## src/rtl/fp_pkg.sv

```systemverilog
// Shared types and helpers for the sequential floating-point ALU.
package fp_pkg;

    typedef enum logic [1:0] {
        ModeAdd  = 2'd0,
        ModeSub  = 2'd1,
        ModeMul  = 2'd2,
        ModePass = 2'd3
    } fp_mode_e;

    typedef enum logic [2:0] {
        StIdle,
        StUnpack,
        StExec,
        StNorm,
        StOut
    } fp_state_e;

    // Bit positions inside out_flags = {overflow, underflow, zero}
    localparam int unsigned FlagZero  = 0;
    localparam int unsigned FlagUnder = 1;
    localparam int unsigned FlagOver  = 2;

    function automatic int unsigned fp_bias(input int unsigned exp_w);
        return (32'd1 << (exp_w - 1)) - 32'd1;
    endfunction

    function automatic int unsigned fp_max_exp(input int unsigned exp_w);
        return (32'd1 << exp_w) - 32'd1;
    endfunction

endpackage

```

## src/rtl/fp_alu_seq_if.sv

```systemverilog
// Request/result bundle between operand fetch, the FP ALU and the result collector.
interface fp_alu_seq_if #(
    parameter int unsigned EXP_W = 8,
    parameter int unsigned MAN_W = 7
);
    localparam int unsigned W = 1 + EXP_W + MAN_W;

    logic         in_valid;
    logic         in_ready;
    logic [1:0]   mode;
    logic [W-1:0] in_a;
    logic [W-1:0] in_b;
    logic         out_valid;
    logic [W-1:0] out;
    logic [2:0]   out_flags;

    modport master (
        output in_valid, mode, in_a, in_b,
        input  in_ready, out_valid, out, out_flags
    );

    modport slave (
        input  in_valid, mode, in_a, in_b,
        output in_ready, out_valid, out, out_flags
    );

endinterface

```

## src/rtl/fp_normalize.sv

```systemverilog
// Leading-one detect and left shift so the first set bit lands in the MSB.
module fp_normalize #(
    parameter int unsigned WIDTH = 16
) (
    input  logic [WIDTH-1:0]           value,
    output logic [WIDTH-1:0]           shifted,
    output logic [$clog2(WIDTH+1)-1:0] lead_zeros
);
    localparam int unsigned LZW = $clog2(WIDTH + 1);

    logic found;

    always_comb begin
        found      = 1'b0;
        lead_zeros = LZW'(WIDTH);
        for (int i = WIDTH - 1; i >= 0; i--) begin
            if (!found && value[i]) begin
                found      = 1'b1;
                lead_zeros = LZW'(WIDTH - 1 - i);
            end
        end
        shifted = value << lead_zeros;
    end

endmodule

```

## src/rtl/fp_alu_seq.sv

```systemverilog
// Sequential add/sub/mul/pass floating-point unit with a fixed five-cycle FSM.
module fp_alu_seq
    import fp_pkg::*;
#(
    parameter int unsigned EXP_W = 8,
    parameter int unsigned MAN_W = 7
) (
    input logic         clk,
    input logic         rst_n,
    fp_alu_seq_if.slave bus
);
    localparam int unsigned W    = 1 + EXP_W + MAN_W;
    localparam int unsigned SW   = MAN_W + 1;
    localparam int unsigned AW   = SW + 4;  // carry, significand, guard, round, sticky
    localparam int unsigned PW   = 2 * SW;
    localparam int unsigned NW   = (AW > PW) ? AW : PW;
    localparam int unsigned LZW  = $clog2(NW + 1);
    localparam int unsigned XW   = EXP_W + LZW + 2;
    localparam int unsigned BIAS = fp_bias(EXP_W);
    localparam int unsigned EMAX = fp_max_exp(EXP_W);

    fp_state_e    state_q;
    fp_mode_e     mode_q;
    logic [W-1:0] a_q, b_q;
    logic         in_ready_q, out_valid_q;
    logic [W-1:0] out_q;
    logic [2:0]   out_flags_q;

    logic                    sign_d, sign_q, eff_sub_d, eff_sub_q, byp_d, byp_q;
    logic [EXP_W-1:0]        diff_d, diff_q;
    logic signed [XW-1:0]    eref_d, eref_q;
    logic [SW-1:0]           big_d, big_q, small_d, small_q;
    logic [W-1:0]            byp_res_d, byp_res_q, res_d, res_q;
    logic [2:0]              byp_flags_d, byp_flags_q, res_flags_d, res_flags_q;
    logic [NW-1:0]           acc_d, acc_q;

    logic             sa, sb_eff, za, zb, a_ge_b;
    logic [EXP_W-1:0] ea, eb;
    logic [SW-1:0]    siga, sigb;

    assign sa     = a_q[W-1];
    assign ea     = a_q[W-2 -: EXP_W];
    assign eb     = b_q[W-2 -: EXP_W];
    assign siga   = {1'b1, a_q[MAN_W-1:0]};
    assign sigb   = {1'b1, b_q[MAN_W-1:0]};
    assign sb_eff = b_q[W-1] ^ (mode_q == ModeSub);
    assign za     = (ea == '0);
    assign zb     = (eb == '0);
    assign a_ge_b = (a_q[W-2:0] >= b_q[W-2:0]);

    // Unpack: order by magnitude for add/sub and resolve trivially-known results.
    always_comb begin
        sign_d      = a_ge_b ? sa : sb_eff;
        eff_sub_d   = sa ^ sb_eff;
        big_d       = a_ge_b ? siga : sigb;
        small_d     = a_ge_b ? sigb : siga;
        diff_d      = a_ge_b ? (ea - eb) : (eb - ea);
        eref_d      = XW'(a_ge_b ? ea : eb);
        byp_d       = 1'b0;
        byp_res_d   = '0;
        byp_flags_d = '0;
        unique case (mode_q)
            ModeMul: begin
                sign_d  = sa ^ b_q[W-1];
                big_d   = siga;
                small_d = sigb;
                eref_d  = XW'(ea) + XW'(eb) - XW'(BIAS);
                if (za || zb) begin
                    byp_d                 = 1'b1;
                    byp_flags_d[FlagZero] = 1'b1;
                end
            end
            ModePass: begin
                byp_d = 1'b1;
                if (za) byp_flags_d[FlagZero] = 1'b1;
                else    byp_res_d = a_q;
            end
            default: begin
                if (za && zb) begin
                    byp_d                 = 1'b1;
                    byp_flags_d[FlagZero] = 1'b1;
                end else if (za) begin
                    byp_d     = 1'b1;
                    byp_res_d = {sb_eff, b_q[W-2:0]};
                end else if (zb) begin
                    byp_d     = 1'b1;
                    byp_res_d = a_q;
                end
            end
        endcase
    end

    logic [SW+2:0] small_ext, small_sh;
    logic          sticky;
    logic [AW-1:0] big_ext, small_al, sum;
    logic [PW-1:0] prod;

    // Exec: bits shifted past the guard/round positions collapse into the sticky bit.
    always_comb begin
        small_ext = {small_q, 3'b000};
        sticky    = 1'b0;
        for (int i = 0; i < int'(SW + 3); i++) begin
            if (i < int'(diff_q)) sticky |= small_ext[i];
        end
        small_sh    = small_ext >> diff_q;
        small_sh[0] = small_sh[0] | sticky;
        small_al    = {1'b0, small_sh};
        big_ext     = {1'b0, big_q, 3'b000};
        sum         = eff_sub_q ? (big_ext - small_al) : (big_ext + small_al);
        prod        = PW'(big_q) * PW'(small_q);
        acc_d       = (mode_q == ModeMul) ? (NW'(prod) << (NW - PW)) : (NW'(sum) << (NW - AW));
    end

    logic [NW-1:0]        norm_val;
    logic [LZW-1:0]       norm_lz;
    logic signed [XW-1:0] exp_n;
    logic                 norm_unused;

    fp_normalize #(
        .WIDTH (NW)
    ) u_norm (
        .value      (acc_q),
        .shifted    (norm_val),
        .lead_zeros (norm_lz)
    );

    // The leading one sits at NW-2 when the result exponent equals eref.
    assign norm_unused = ^{norm_val[NW-1], norm_val[NW-MAN_W-2:0]};

    always_comb begin
        exp_n       = eref_q + XW'(1) - XW'(norm_lz);
        res_d       = '0;
        res_flags_d = '0;
        if (byp_q) begin
            res_d       = byp_res_q;
            res_flags_d = byp_flags_q;
        end else if (acc_q == '0) begin
            res_flags_d[FlagZero] = 1'b1;
        end else if (exp_n > $signed(XW'(EMAX))) begin
            res_d                 = {sign_q, {(W-1){1'b1}}};
            res_flags_d[FlagOver] = 1'b1;
        end else if (exp_n < $signed(XW'(1))) begin
            res_flags_d[FlagUnder] = 1'b1;
            res_flags_d[FlagZero]  = 1'b1;
        end else begin
            res_d = {sign_q, exp_n[EXP_W-1:0], norm_val[NW-2 -: MAN_W]};
        end
    end

    always_ff @(posedge clk or negedge rst_n) begin
        if (!rst_n) begin
            state_q     <= StIdle;
            mode_q      <= ModeAdd;
            a_q         <= '0;
            b_q         <= '0;
            in_ready_q  <= 1'b1;
            out_valid_q <= 1'b0;
            out_q       <= '0;
            out_flags_q <= '0;
            sign_q      <= 1'b0;
            eff_sub_q   <= 1'b0;
            byp_q       <= 1'b0;
            diff_q      <= '0;
            eref_q      <= '0;
            big_q       <= '0;
            small_q     <= '0;
            byp_res_q   <= '0;
            byp_flags_q <= '0;
            acc_q       <= '0;
            res_q       <= '0;
            res_flags_q <= '0;
        end else begin
            unique case (state_q)
                StIdle: begin
                    out_valid_q <= 1'b0;
                    if (bus.in_valid) begin
                        a_q        <= bus.in_a;
                        b_q        <= bus.in_b;
                        mode_q     <= fp_mode_e'(bus.mode);
                        in_ready_q <= 1'b0;
                        state_q    <= StUnpack;
                    end
                end
                StUnpack: begin
                    sign_q      <= sign_d;
                    eff_sub_q   <= eff_sub_d;
                    byp_q       <= byp_d;
                    diff_q      <= diff_d;
                    eref_q      <= eref_d;
                    big_q       <= big_d;
                    small_q     <= small_d;
                    byp_res_q   <= byp_res_d;
                    byp_flags_q <= byp_flags_d;
                    state_q     <= StExec;
                end
                StExec: begin
                    acc_q   <= acc_d;
                    state_q <= StNorm;
                end
                StNorm: begin
                    res_q       <= res_d;
                    res_flags_q <= res_flags_d;
                    state_q     <= StOut;
                end
                StOut: begin
                    out_q       <= res_q;
                    out_flags_q <= res_flags_q;
                    out_valid_q <= 1'b1;
                    in_ready_q  <= 1'b1;
                    state_q     <= StIdle;
                end
                default: state_q <= StIdle;
            endcase
        end
    end

    assign bus.in_ready  = in_ready_q;
    assign bus.out_valid = out_valid_q;
    assign bus.out       = out_q;
    assign bus.out_flags = out_flags_q;

endmodule

```

## src/flat_wrapper.sv

```systemverilog
// flat-port wrapper written by rule: the top's interface ports become plain ports
module fp_alu_seq_flat import fp_pkg::*;
#(
    parameter int unsigned EXP_W = 8,
    parameter int unsigned MAN_W = 7
)
  (clk, rst_n, bus_in_valid, bus_mode, bus_in_a, bus_in_b, bus_in_ready, bus_out_valid, bus_out, bus_out_flags);
  fp_alu_seq_if #(.EXP_W(EXP_W), .MAN_W(MAN_W)) bus_i ();
  input logic clk;
  input logic rst_n;
  input wire logic [$bits(bus_i.in_valid)-1:0] bus_in_valid;
  input wire logic [$bits(bus_i.mode)-1:0] bus_mode;
  input wire logic [$bits(bus_i.in_a)-1:0] bus_in_a;
  input wire logic [$bits(bus_i.in_b)-1:0] bus_in_b;
  output wire logic [$bits(bus_i.in_ready)-1:0] bus_in_ready;
  output wire logic [$bits(bus_i.out_valid)-1:0] bus_out_valid;
  output wire logic [$bits(bus_i.out)-1:0] bus_out;
  output wire logic [$bits(bus_i.out_flags)-1:0] bus_out_flags;
  assign bus_i.in_valid = bus_in_valid;
  assign bus_i.mode = bus_mode;
  assign bus_i.in_a = bus_in_a;
  assign bus_i.in_b = bus_in_b;
  assign bus_in_ready = bus_i.in_ready;
  assign bus_out_valid = bus_i.out_valid;
  assign bus_out = bus_i.out;
  assign bus_out_flags = bus_i.out_flags;
  fp_alu_seq #(.EXP_W(EXP_W), .MAN_W(MAN_W)) u_core (.clk(clk), .rst_n(rst_n), .bus(bus_i));
endmodule
```

## config.mk

```make
export PLATFORM = ihp-sg13g2
export DESIGN_NAME = fp_alu_seq_flat
export DESIGN_NICKNAME = d
export VERILOG_FILES = /design/src/rtl/fp_pkg.sv /design/src/rtl/fp_alu_seq_if.sv /design/src/rtl/fp_normalize.sv /design/src/rtl/fp_alu_seq.sv /design/src/flat_wrapper.sv
export SDC_FILE = /design/constraint.sdc
export NUM_CORES = 1
export LEC_CHECK = 0
export ABC_AREA = 0
export BUFFER_PORTS_ARGS = -buffer_cell sg13g2_buf_2
export CORE_MARGIN = 18
export CORE_UTILIZATION = 58
export CTS_CLUSTER_SIZE = 5
export DETAILED_ROUTE_END_ITERATION = 12
export GPL_TIMING_DRIVEN = 0
export PLACE_DENSITY = 0.77
export SETUP_SLACK_MARGIN = 0.4
export SYNTH_ARGS = -nofsm -noshare
export SYNTH_HDL_FRONTEND = slang
export SYNTH_SLANG_ARGS = --single-unit
```

## constraint.sdc

```tcl
create_clock -name clk -period 3 [get_ports clk]
set_input_delay 0.6 -clock clk [delete_from_list [all_inputs] [get_ports clk]]
set_output_delay 0.6 -clock clk [all_outputs]
set_load 0.005 [all_outputs]
```

==> impl_metrics.py, run 1 <==
metrics = {
    "outcome": {
        "status": "finished, violations left",
        "violations": "fanout limit",
    },
    "cells_and_area": {
        "fin_nets": 2062,
        "synthToLayoutAreaGrowth_pct": 20.9,
        "drive_gt1_share_pct": 15.5,
        "fill_cells": 1779,
        "antennaDiodeCount": 0,
    },
    "critical_path": {
        "worstSetupStartpointType": "flip-flop",
        "worstRegToRegCells": 22,
        "reg2reg_from": "u_core.big_q[1]",
        "worstReg2RegEnd": "u_core.acc_q[15]",
        "crit_path_end_kind": "flip-flop",
        "cp_slowest_cell": "a221oi_1",
        "rrSetupSlack_ns": 0.14,
        "critPathMaxStageDelay_ns": 0.23,
        "cp_cell_sequence": "buf_8 -> buf_2 -> buf_8 -> nand3b_1 -> nand3_1 -> a221oi_1 -> xnor2_1 -> buf_2 -> buf_1 -> xnor2_1 -> a221oi_1 -> nand3b_1 -> buf_4 -> a21oi_1 -> a221oi_1 -> buf_2 -> a221oi_1 -> buf_2 -> o21ai_1 -> a21oi_1 -> o21ai_1 -> a21o_1",
        "cp.arrival_ns": 3.12,
        "cp.required_ns": 3.26,
        "critPathMaxFanout": 8,
        "path_class": "reg -> reg",
    },
    "sta": {
        "fin_crit_ns": 2.86,
        "drv_slew": 0,
        "drv_fanout": 1,
        "timing.slew.headroom_pct": 87.6,
        "finalHoldViolCount": 0,
        "tns_ns": 0,
        "tightest_slew_ns": 0.311,
        "finalSetupViolations": 0,
        "finalCritPeriodShare_pct": 95.5,
        "rsz0062_at_grt": "true",
        "final.setup.worst_slack_ns": 0.135,
        "skew_ns": 0.0182,
        "max_clock_freq_mhz": 349,
    },
    "grt": {
        "grt_pass1_vias": 12632,
        "grt_overflow": 0,
        "grt_max_degree": 17,
        "grt_pass1_wl_mm": 82.2,
        "antenna_found_initial": 0,
        "grtUsageTotal_pct": 12.5,
    },
    "die": {
        "rows": 52,
        "core_um2": 39000,
        "tap_cells": 0,
        "chipWidth_um": 235,
        "initial_core_util_pct": 58.9,
        "die_h_um": 235,
        "dieArea_um2": 55100,
        "ioPinCount": 58,
    },
    "clock_network": {
        "cts.sinks": 146,
        "clockBufferDepth": 3,
        "path_clk_slew_ns": 0.03,
        "clk_latency_ns": 0.38,
        "clock_tree.root_cell": "buf_8",
        "htree_num_levels": 5,
        "cts_tree": "built",
        "hold_buffers": 0,
        "cts_made_buffers": 49,
    },
    "yosys": {
        "syn_inst": 1698,
        "synth_area_leaders": "dfrbpq_1 (31%), mux2_1 (8.4%), o21ai_1 (7.4%)",
        "synth.avg_cell_area_um2": 13.5,
        "seq_area_frac_synth_pct": 31.2,
        "yosysTopAreaCell": "dfrbpq_1",
        "synth.distinct_cells": 38,
        "yosysTopAreaCellShare_pct": 31.2,
        "synth_most_common_cell": "nand2_1",
        "syn-cell-area_um2": 22900,
        "syn_nets": 1735,
        "yosys-top-cells-count": "nand2_1 (196), o21ai_1 (188), dfrbpq_1 (146)",
        "synth_warnings": 1,
        "ys_seq_elements": 146,
        "synth_ff_type": "dfrbpq_1",
    },
    "drt": {
        "first_pass_iters": 5,
        "initialDrtViolationCount": 962,
        "wl_mm": 54.9,
        "num_vias": 13499,
        "vias_per_cell": 6.63,
        "drc": 0,
        "routedWlPerCell_um": 27.0,
        "antenna_left": 0,
    },
    "min_path": {
        "min_from": "u_core.byp_res_q[2]",
        "min_delay_path_depth": 2,
        "worstHoldPathType": "reg -> reg",
        "whs_endpoint": "u_core.byp_res_q[2]",
    },
    "placement": {
        "place_ws_ns": -0.344,
        "io_buffers": 57,
        "gp_congestion": 0.513,
        "dp_hpwl_mm": 40.8,
    },
    "job": {
        "max_cap_viol_count": 0,
    },
}
through the flow:
| step | instances | hold WS, ns | area (um2) | utilization (%) |
|---|---|---|---|---|
| after CTS | 1984 | 0.285 | 26800 | 68.7 |
| after floorplan | 1698 | 0.262 | 22900 | - |
| after detailed placement | 1877 | 0.277 | 24300 | 62.5 |
| after global routing | 2037 | 0.306 | 27700 | 71.1 |
| final | 2037 | 0.286 | 27700 | 71.1 |
| after global placement | 1755 | 0.274 | 23400 | 60.2 |
critical path: cells and delay by family (launching register included):
kind            cells  cell delay (ns)
simple gates        3             0.27
xor+xnor            2             0.21
compound gates      9             1.26
buf+inv             8             0.84
flops               1             0.18
metal layers:
layer   GRT usage, %  up-vias  wire [um]
Metal1             -     6564          -
Metal5        0.0379        -        165
Metal4         0.277       20       3960
Metal3          20.7      681      24400
Metal2          30.0     6234      26400
flip-flops by register name, summed over array words and instances (netlist names):
register / flops
u_core.res_q: 16
u_core.b_q: 16
u_core.byp_flags_q: 1
u_core.eff_sub_q: 1
u_core.state_q: 3
u_core.bus.out: 16
u_core.a_q: 16
u_core.big_q: 7
u_core.mode_q: 2
u_core.diff_q: 8
u_core.bus.out_flags: 3
u_core.byp_res_q: 16
u_core.byp_q: 1
u_core.res_flags_q: 3
u_core.bus.out_valid: 1
u_core.small_q: 8
u_core.bus.in_ready: 1
u_core.acc_q: 16
u_core.eref_q: 10
u_core.sign_q: 1
worst max-delay path by stage:
stage,depth (start not counted),end,startpoint
floorplan,20,u_core.acc_q[14],u_core.big_q[0]
global placement,17,u_core.acc_q[13],u_core.big_q[3]
detailed placement,19,u_core.acc_q[13],u_core.big_q[3]
CTS,23,u_core.acc_q[15],u_core.big_q[0]
global route,21,u_core.acc_q[15],u_core.big_q[0]
finish,22,u_core.acc_q[15],u_core.big_q[1]
cell usage in the layout (no fill, tap or decap), types with 16 or more instances in the layout:
master,instances
buf_8,72
dfrbpq_1,142
nor2_1,110
a22oi_1,57
buf_2,122
nand2_2,27
buf_4,21
nand2_1,180
or2_1,29
buf_1,283
o21ai_1,188
a21oi_1,102
buf_16,25
xor2_1,31
nand4_1,16
nand3_1,28
nor3_1,31
xnor2_1,94
mux2_1,106
and2_1,41
a221oi_1,40
nand2b_1,36
inv_1,92
nor2b_1,25
a21o_1,36
final cells by class:
cell class	count	area (um2)	share of cell area, %
repair buffers	276	2770	10.0
clock buffers	49	1500	5.43
clock inverters	14	76.2	0.275
multi-input cells	1272	13700	49.5
plain buffers	198	2020	7.29
inverters	82	468	1.69
flip-flops and latches	146	7160	25.8
repair_timing:
item                                    4_1_cts  5_1_grt
pin swaps                                    60       94
resized for setup                            98       87
setup buffers                                44       53
endpoints found under the setup margin       40       46
kinds of logic after synthesis:
logic type	count (synthesis)	synth area share, %
flip-flops	146	31.2
XOR/XNOR	125	7.91
AND/OR/NAND/NOR	602	22.8
multiplexers	108	8.72
buffers and inverters	280	10.0
AO/OA/AOI/OAI	437	19.3
Power of run 1 is not shown: default switching activity piles up to over one toggle a cycle in this logic, so the estimate is an artifact.
==> run 2: changes to the inputs <==
- ABC_AREA: 0 -> 1
- clock period: 3 -> 2.7 ns (I/O delays scaled with it)
==> impl_metrics.py, run 2 <==
metrics = {
    "critical_path": {
        "cp.arrival_ns": 3.05,
        "path_class": "reg -> reg",
        "critPathMaxStageDelay_ns": 0.17,
        "critPathMaxFanout": 8,
        "cp.required_ns": 2.96,
        "cp_slowest_cell": "dfrbpq_1",
        "crit_path_end_kind": "flip-flop",
        "path_delay_family": "simple AND/OR/NAND/NOR gates",
        "crit_buf_inv": 5,
        "worstSetupStartpointType": "flip-flop",
    },
    "drt": {
        "first_pass_iters": 5,
        "wirelength_metal2_mm": 23.1,
        "wl_mm": 49.4,
        "num_vias": 12647,
        "routedWlPerCell_um": 24.2,
        "antenna_left": 0,
        "metal4_length_mm": 4.45,
        "drc": 0,
        "vias_per_cell": 6.19,
        "initialDrtViolationCount": 806,
        "metal3WireLength_mm": 21.8,
    },
    "clock_network": {
        "cts_made_buffers": 49,
        "clock_tree.root_cell": "buf_8",
        "clockBufferDepth": 3,
        "cts.sinks": 146,
        "htree_num_levels": 5,
        "clk_latency_ns": 0.38,
        "path_clk_slew_ns": 0.03,
        "cts_tree": "built",
        "hold_buffers": 0,
    },
    "grt": {
        "antenna_found_initial": 0,
        "grtUsageTotal_pct": 12.5,
        "grt_use_metal4_pct": 0.720,
        "metal3_usage_pct": 19.9,
        "grt_pass1_vias": 11874,
        "grt_pass1_wl_mm": 75.3,
        "busiest_layer": "Metal2",
        "use_metal2_pct": 30.6,
        "grt_overflow": 0,
        "grt_max_degree": 17,
    },
    "die": {
        "die_h_um": 224,
        "core_um2": 34800,
        "tap_cells": 0,
        "chipWidth_um": 224,
        "rows": 49,
        "initial_core_util_pct": 59.0,
        "ioPinCount": 58,
        "dieArea_um2": 50200,
    },
    "sta": {
        "max_clock_freq_mhz": 358,
        "fin_crit_ns": 2.79,
        "tightest_slew_ns": 0.336,
        "rsz0062_at_grt": "true",
        "finalHoldViolCount": 0,
        "drv_fanout": 1,
        "timing.slew.headroom_pct": 86.6,
        "finalCritPeriodShare_pct": 103,
        "drv_slew": 0,
        "skew_ns": 0.0146,
        "final.setup.worst_slack_ns": -0.0897,
        "finalSetupViolations": 15,
    },
    "cells_and_area": {
        "mostFrequentLayoutCell": "nand2_1",
        "fill_cells": 1577,
        "antennaDiodeCount": 0,
        "synthToLayoutAreaGrowth_pct": 24.2,
        "drive_gt1_share_pct": 15.7,
        "fin_nets": 2066,
        "mostFrequentLayoutCells": "nand2_1 (283), buf_1 (264), inv_1 (200)",
    },
    "yosys": {
        "syn-cell-area_um2": 20500,
        "synth_ff_type": "dfrbpq_1",
        "ys_seq_elements": 146,
        "syn_inst": 1683,
        "synth_area_leaders": "dfrbpq_1 (35%), nand2_1 (13%), a21oi_1 (7.1%)",
        "syn_nets": 1720,
        "yosysTopAreaCell": "dfrbpq_1",
        "synth_most_common_cell": "nand2_1",
        "synth.avg_cell_area_um2": 12.2,
        "yosys-top-cells-count": "nand2_1 (360), inv_1 (191), a21oi_1 (161)",
        "yosysTopAreaCellShare_pct": 34.9,
        "synth_warnings": 1,
        "synth.distinct_cells": 34,
        "seq_area_frac_synth_pct": 34.9,
    },
    "outcome": {
        "status": "finished, violations left",
        "violations": "fanout limit, setup timing",
    },
    "placement": {
        "place_ws_ns": -0.366,
        "gp_congestion": 0.530,
        "io_buffers": 57,
        "dp_hpwl_mm": 36.2,
    },
    "job": {
        "max_cap_viol_count": 0,
    },
    "min_path": {
        "worstHoldPathType": "reg -> reg",
    },
}
==> run 2: changes by cell type after synthesis, moves of 29 or more <==
cell / change
a21o_1: -29
a21oi_1: +48
a221oi_1: -31
and2_1: -36
buf_1: -61
inv_1: +111
mux2_1: -81
nand2_1: +164
nand3_1: +76
nor2_1: +41
o21ai_1: -37
==> run 2: layout make-up <==
cell class | instances | area (um2) | share of cell area, %
plain buffers | 85 | 818 | 3.21
clock buffers | 50 | 1510 | 5.94
clock inverters | 14 | 76.2 | 0.299
inverters | 197 | 1110 | 4.35
multi-input cells | 1255 | 12000 | 47.3
flip-flops and latches | 146 | 7170 | 28.2
repair buffers | 295 | 2730 | 10.7
==> run 2: per-layer routing <==
metal	share of wire, %	up-vias
Metal5	0.083	-
Metal1	-	6289
Metal3	44	660
Metal2	47	5690
Metal4	9.0	8
==> run 2: path summary, 6_finish.rpt <==
kind,slack [ns],endpoint,from,depth (start not counted)
max,-0.09,u_core.res_q[4],u_core.acc_q[12],26
min reg2reg,0.29,u_core.res_q[13],u_core.res_q[13],2
min in group asynchronous,0.58,u_core.small_q[2],rst_n,2
max reg2reg,-0.09,u_core.res_q[4],u_core.acc_q[12],26
max in group asynchronous,1.39,u_core.b_q[1],rst_n,5
min,0.29,u_core.res_q[13],u_core.res_q[13],2
==> run 2: worst register-to-register path, stage delays in order, from the launching register on <==
cell	delay, ns
dfrbpq_1	0.17
nor2_1	0.11
nand2_2	0.11
nor2_2	0.12
buf_1	0.10
nand4_1	0.12
nand2_1	0.10
nor2_2	0.06
buf_8	0.09
xnor2_1	0.12
nor3_2	0.14
nand2_2	0.08
o21ai_1	0.15
nand3_1	0.12
nand2b_1	0.08
nand3_1	0.13
nand2_2	0.06
nand3_1	0.08
o21ai_1	0.11
inv_2	0.07
nor2_2	0.11
buf_8	0.11
buf_16	0.07
nand3_1	0.11
nand2_2	0.06
nand2b_1	0.07
nand2_1	0.03
==> run 2: metrics by stage <==
step | util, % | cell area [um2] | setup TNS, ns | hold WS, ns | cells
final | 73.2 | 25500 | -0.734 | 0.291 | 2042
after CTS | 71.4 | 24800 | 0 | 0.293 | 2003
after detailed placement | 62.4 | 21700 | -5.44 | 0.283 | 1831
after floorplan | - | 20500 | 0 | 0.267 | 1683
after global placement | 60.5 | 21000 | -0.880 | 0.280 | 1740
after global routing | 73.2 | 25500 | -4.86 | 0.301 | 2042
==> run 2: repair_timing <==
item / in CTS / in global routing
hold endpoints to repair: 0 / 0
setup buffers: 108 / 39
pin swaps: 84 / 85
gates resized for setup: 153 / 71
endpoints found under the setup margin: 36 / 55
==> run 2: logic make-up (layout without fill, tap and decap cells) <==
kind of cell	count (synthesis)	after routing	share of synthesized area, %
buffers and inverters	282	641	8.71
AND/OR/NAND/NOR	741	741	28.6
flip-flops	146	146	34.9
AO/OA/AOI/OAI	371	371	17.2
multiplexers	25	25	2.21
XOR/XNOR	118	118	8.36
Power of run 2 is left out for the same reason.
==> run 3: changes to the inputs <==
- PLACE_DENSITY: 0.77 -> not set
- PLACE_DENSITY_LB_ADDON: not set -> 0.1
==> impl_metrics.py, run 3 (synthesis results as in run 2) <==
metrics = {
    "cells_and_area": {
        "fin_nets": 2101,
        "mostFrequentLayoutCells": "buf_1 (291), nand2_1 (275), inv_1 (197)",
        "drive_gt1_share_pct": 16.5,
        "antennaDiodeCount": 0,
        "fill_cells": 1639,
        "mostFrequentLayoutCell": "buf_1",
        "synthToLayoutAreaGrowth_pct": 25.7,
        "fin_util_pct": 74.1,
    },
    "sta": {
        "fin_crit_ns": 2.87,
        "skew_ns": 0.00955,
        "final.setup.worst_slack_ns": -0.170,
        "finalCritPeriodShare_pct": 106,
        "timing.slew.headroom_pct": 86.8,
        "hold_ws_ns": 0.286,
        "finalHoldViolCount": 0,
        "drv_slew": 0,
        "tightest_slew_ns": 0.331,
        "max_clock_freq_mhz": 348,
        "rsz0062_at_grt": "true",
        "finalSetupViolations": 18,
        "drv_fanout": 1,
    },
    "die": {
        "chipWidth_um": 224,
        "rows": 49,
        "initial_core_util_pct": 59.0,
        "core_um2": 34800,
        "tap_cells": 0,
        "dieArea_um2": 50200,
        "die_h_um": 224,
        "ioPinCount": 58,
    },
    "clock_network": {
        "clockBufferDepth": 3,
        "path_clk_slew_ns": 0.02,
        "hold_buffers": 0,
        "cts_tree": "built",
        "clk_latency_ns": 0.37,
        "htree_num_levels": 5,
        "clock_tree.root_cell": "buf_8",
        "cts_made_buffers": 49,
        "cts.sinks": 146,
    },
    "critical_path": {
        "worstSetupStartpointType": "flip-flop",
        "critPathMaxFanout": 8,
        "cp.required_ns": 2.95,
        "path_class": "reg -> reg",
        "crit_path_end_kind": "flip-flop",
        "cp_slowest_cell": "dfrbpq_2",
        "critPathMaxStageDelay_ns": 0.19,
        "cpMostUsedCell": "buf_1",
        "cp.arrival_ns": 3.12,
    },
    "drt": {
        "routedWlPerCell_um": 24.4,
        "initialDrtViolationCount": 866,
        "num_vias": 12741,
        "drc": 0,
        "first_pass_iters": 5,
        "wl_mm": 50.7,
        "antenna_left": 0,
        "vias_per_cell": 6.14,
    },
    "grt": {
        "grtUsageTotal_pct": 12.7,
        "grt_pass1_wl_mm": 76.4,
        "grt_pass1_vias": 11912,
        "grt_max_degree": 17,
        "antenna_found_initial": 0,
        "grt_overflow": 0,
    },
    "min_path": {
        "worstHoldPathType": "reg -> reg",
    },
    "placement": {
        "io_buffers": 57,
        "gp_congestion": 0.541,
        "dp_hpwl_mm": 37.0,
    },
    "outcome": {
        "violations": "fanout limit, setup timing",
        "status": "finished, violations left",
    },
    "job": {
        "max_cap_viol_count": 0,
    },
}
## run 3: cell types whose count changed in the layout (fill, tap and decap cells not counted), moves of 3 or more
| cell | delta |
|---|---|
| nor2_2 | +4 |
| nand2_2 | +8 |
| nand2_1 | -8 |
| buf_2 | +11 |
| buf_8 | -3 |
| nor2_1 | -4 |
| inv_1 | -3 |
| buf_1 | +27 |
| inv_2 | +3 |
## run 3: worst max-delay path, delay by kind of cell (launching register included)
family / cells / cell delay [ns]
flip-flops: 1 / 0.19
XOR/XNOR: 3 / 0.38
buffers and inverters: 13 / 1.06
AND/OR/NAND/NOR: 9 / 0.78
AO/OA/AOI/OAI: 4 / 0.36
## run 3: per-layer routing
metal | wire length, um | track usage, % | share of wire, %
Metal2 | 24400 | 31.4 | 48
Metal3 | 22200 | 20.3 | 44
Metal4 | 3930 | 0.347 | 7.8
Metal5 | 104 | 0 | 0.21
## run 3: layout make-up
class	instances	area, um2	share of cell area [%]
repair buffers	330	2990	11.6
plain buffers	85	809	3.14
clock buffers	49	1500	5.84
flip-flops and latches	146	7170	27.8
clock inverters	14	76.2	0.296
inverters	197	1110	4.32
multi-input cells	1255	12100	47.0
## run 3: metrics by stage
step	setup WS, ns	cell area (um2)	instances	setup TNS (ns)
floorplan	0.327	20500	1683	0
global placement	-0.127	21000	1740	-1.41
detailed placement	-0.368	21700	1830	-5.40
CTS	0.0332	25100	2029	0
global route	-0.381	25800	2076	-6.08
finish	-0.170	25800	2076	-1.82
## run 3: what timing repair did
item                                    4_1_cts  5_1_grt
endpoints found under the setup margin       32       51
pin swaps                                    80       90
setup buffers                               136       47
resized for setup                           169       75
## run 3: final timing paths
path	slack (ns)	from	to	cells after the start
worst max-delay path	-0.17	u_core.acc_q[9]	u_core.res_flags_q[0]	29
worst min register to register	0.29	u_core.bus.out_flags[2]	u_core.bus.out_flags[2]	2
worst min-delay path	0.29	u_core.bus.out_flags[2]	u_core.bus.out_flags[2]	2
max in group asynchronous	1.01	rst_n	u_core.byp_res_q[5]	7
min in group asynchronous	0.70	rst_n	u_core.eref_q[6]	3
worst max register to register	-0.17	u_core.acc_q[9]	u_core.res_flags_q[0]	29
Power of run 3 is left out for the same reason.
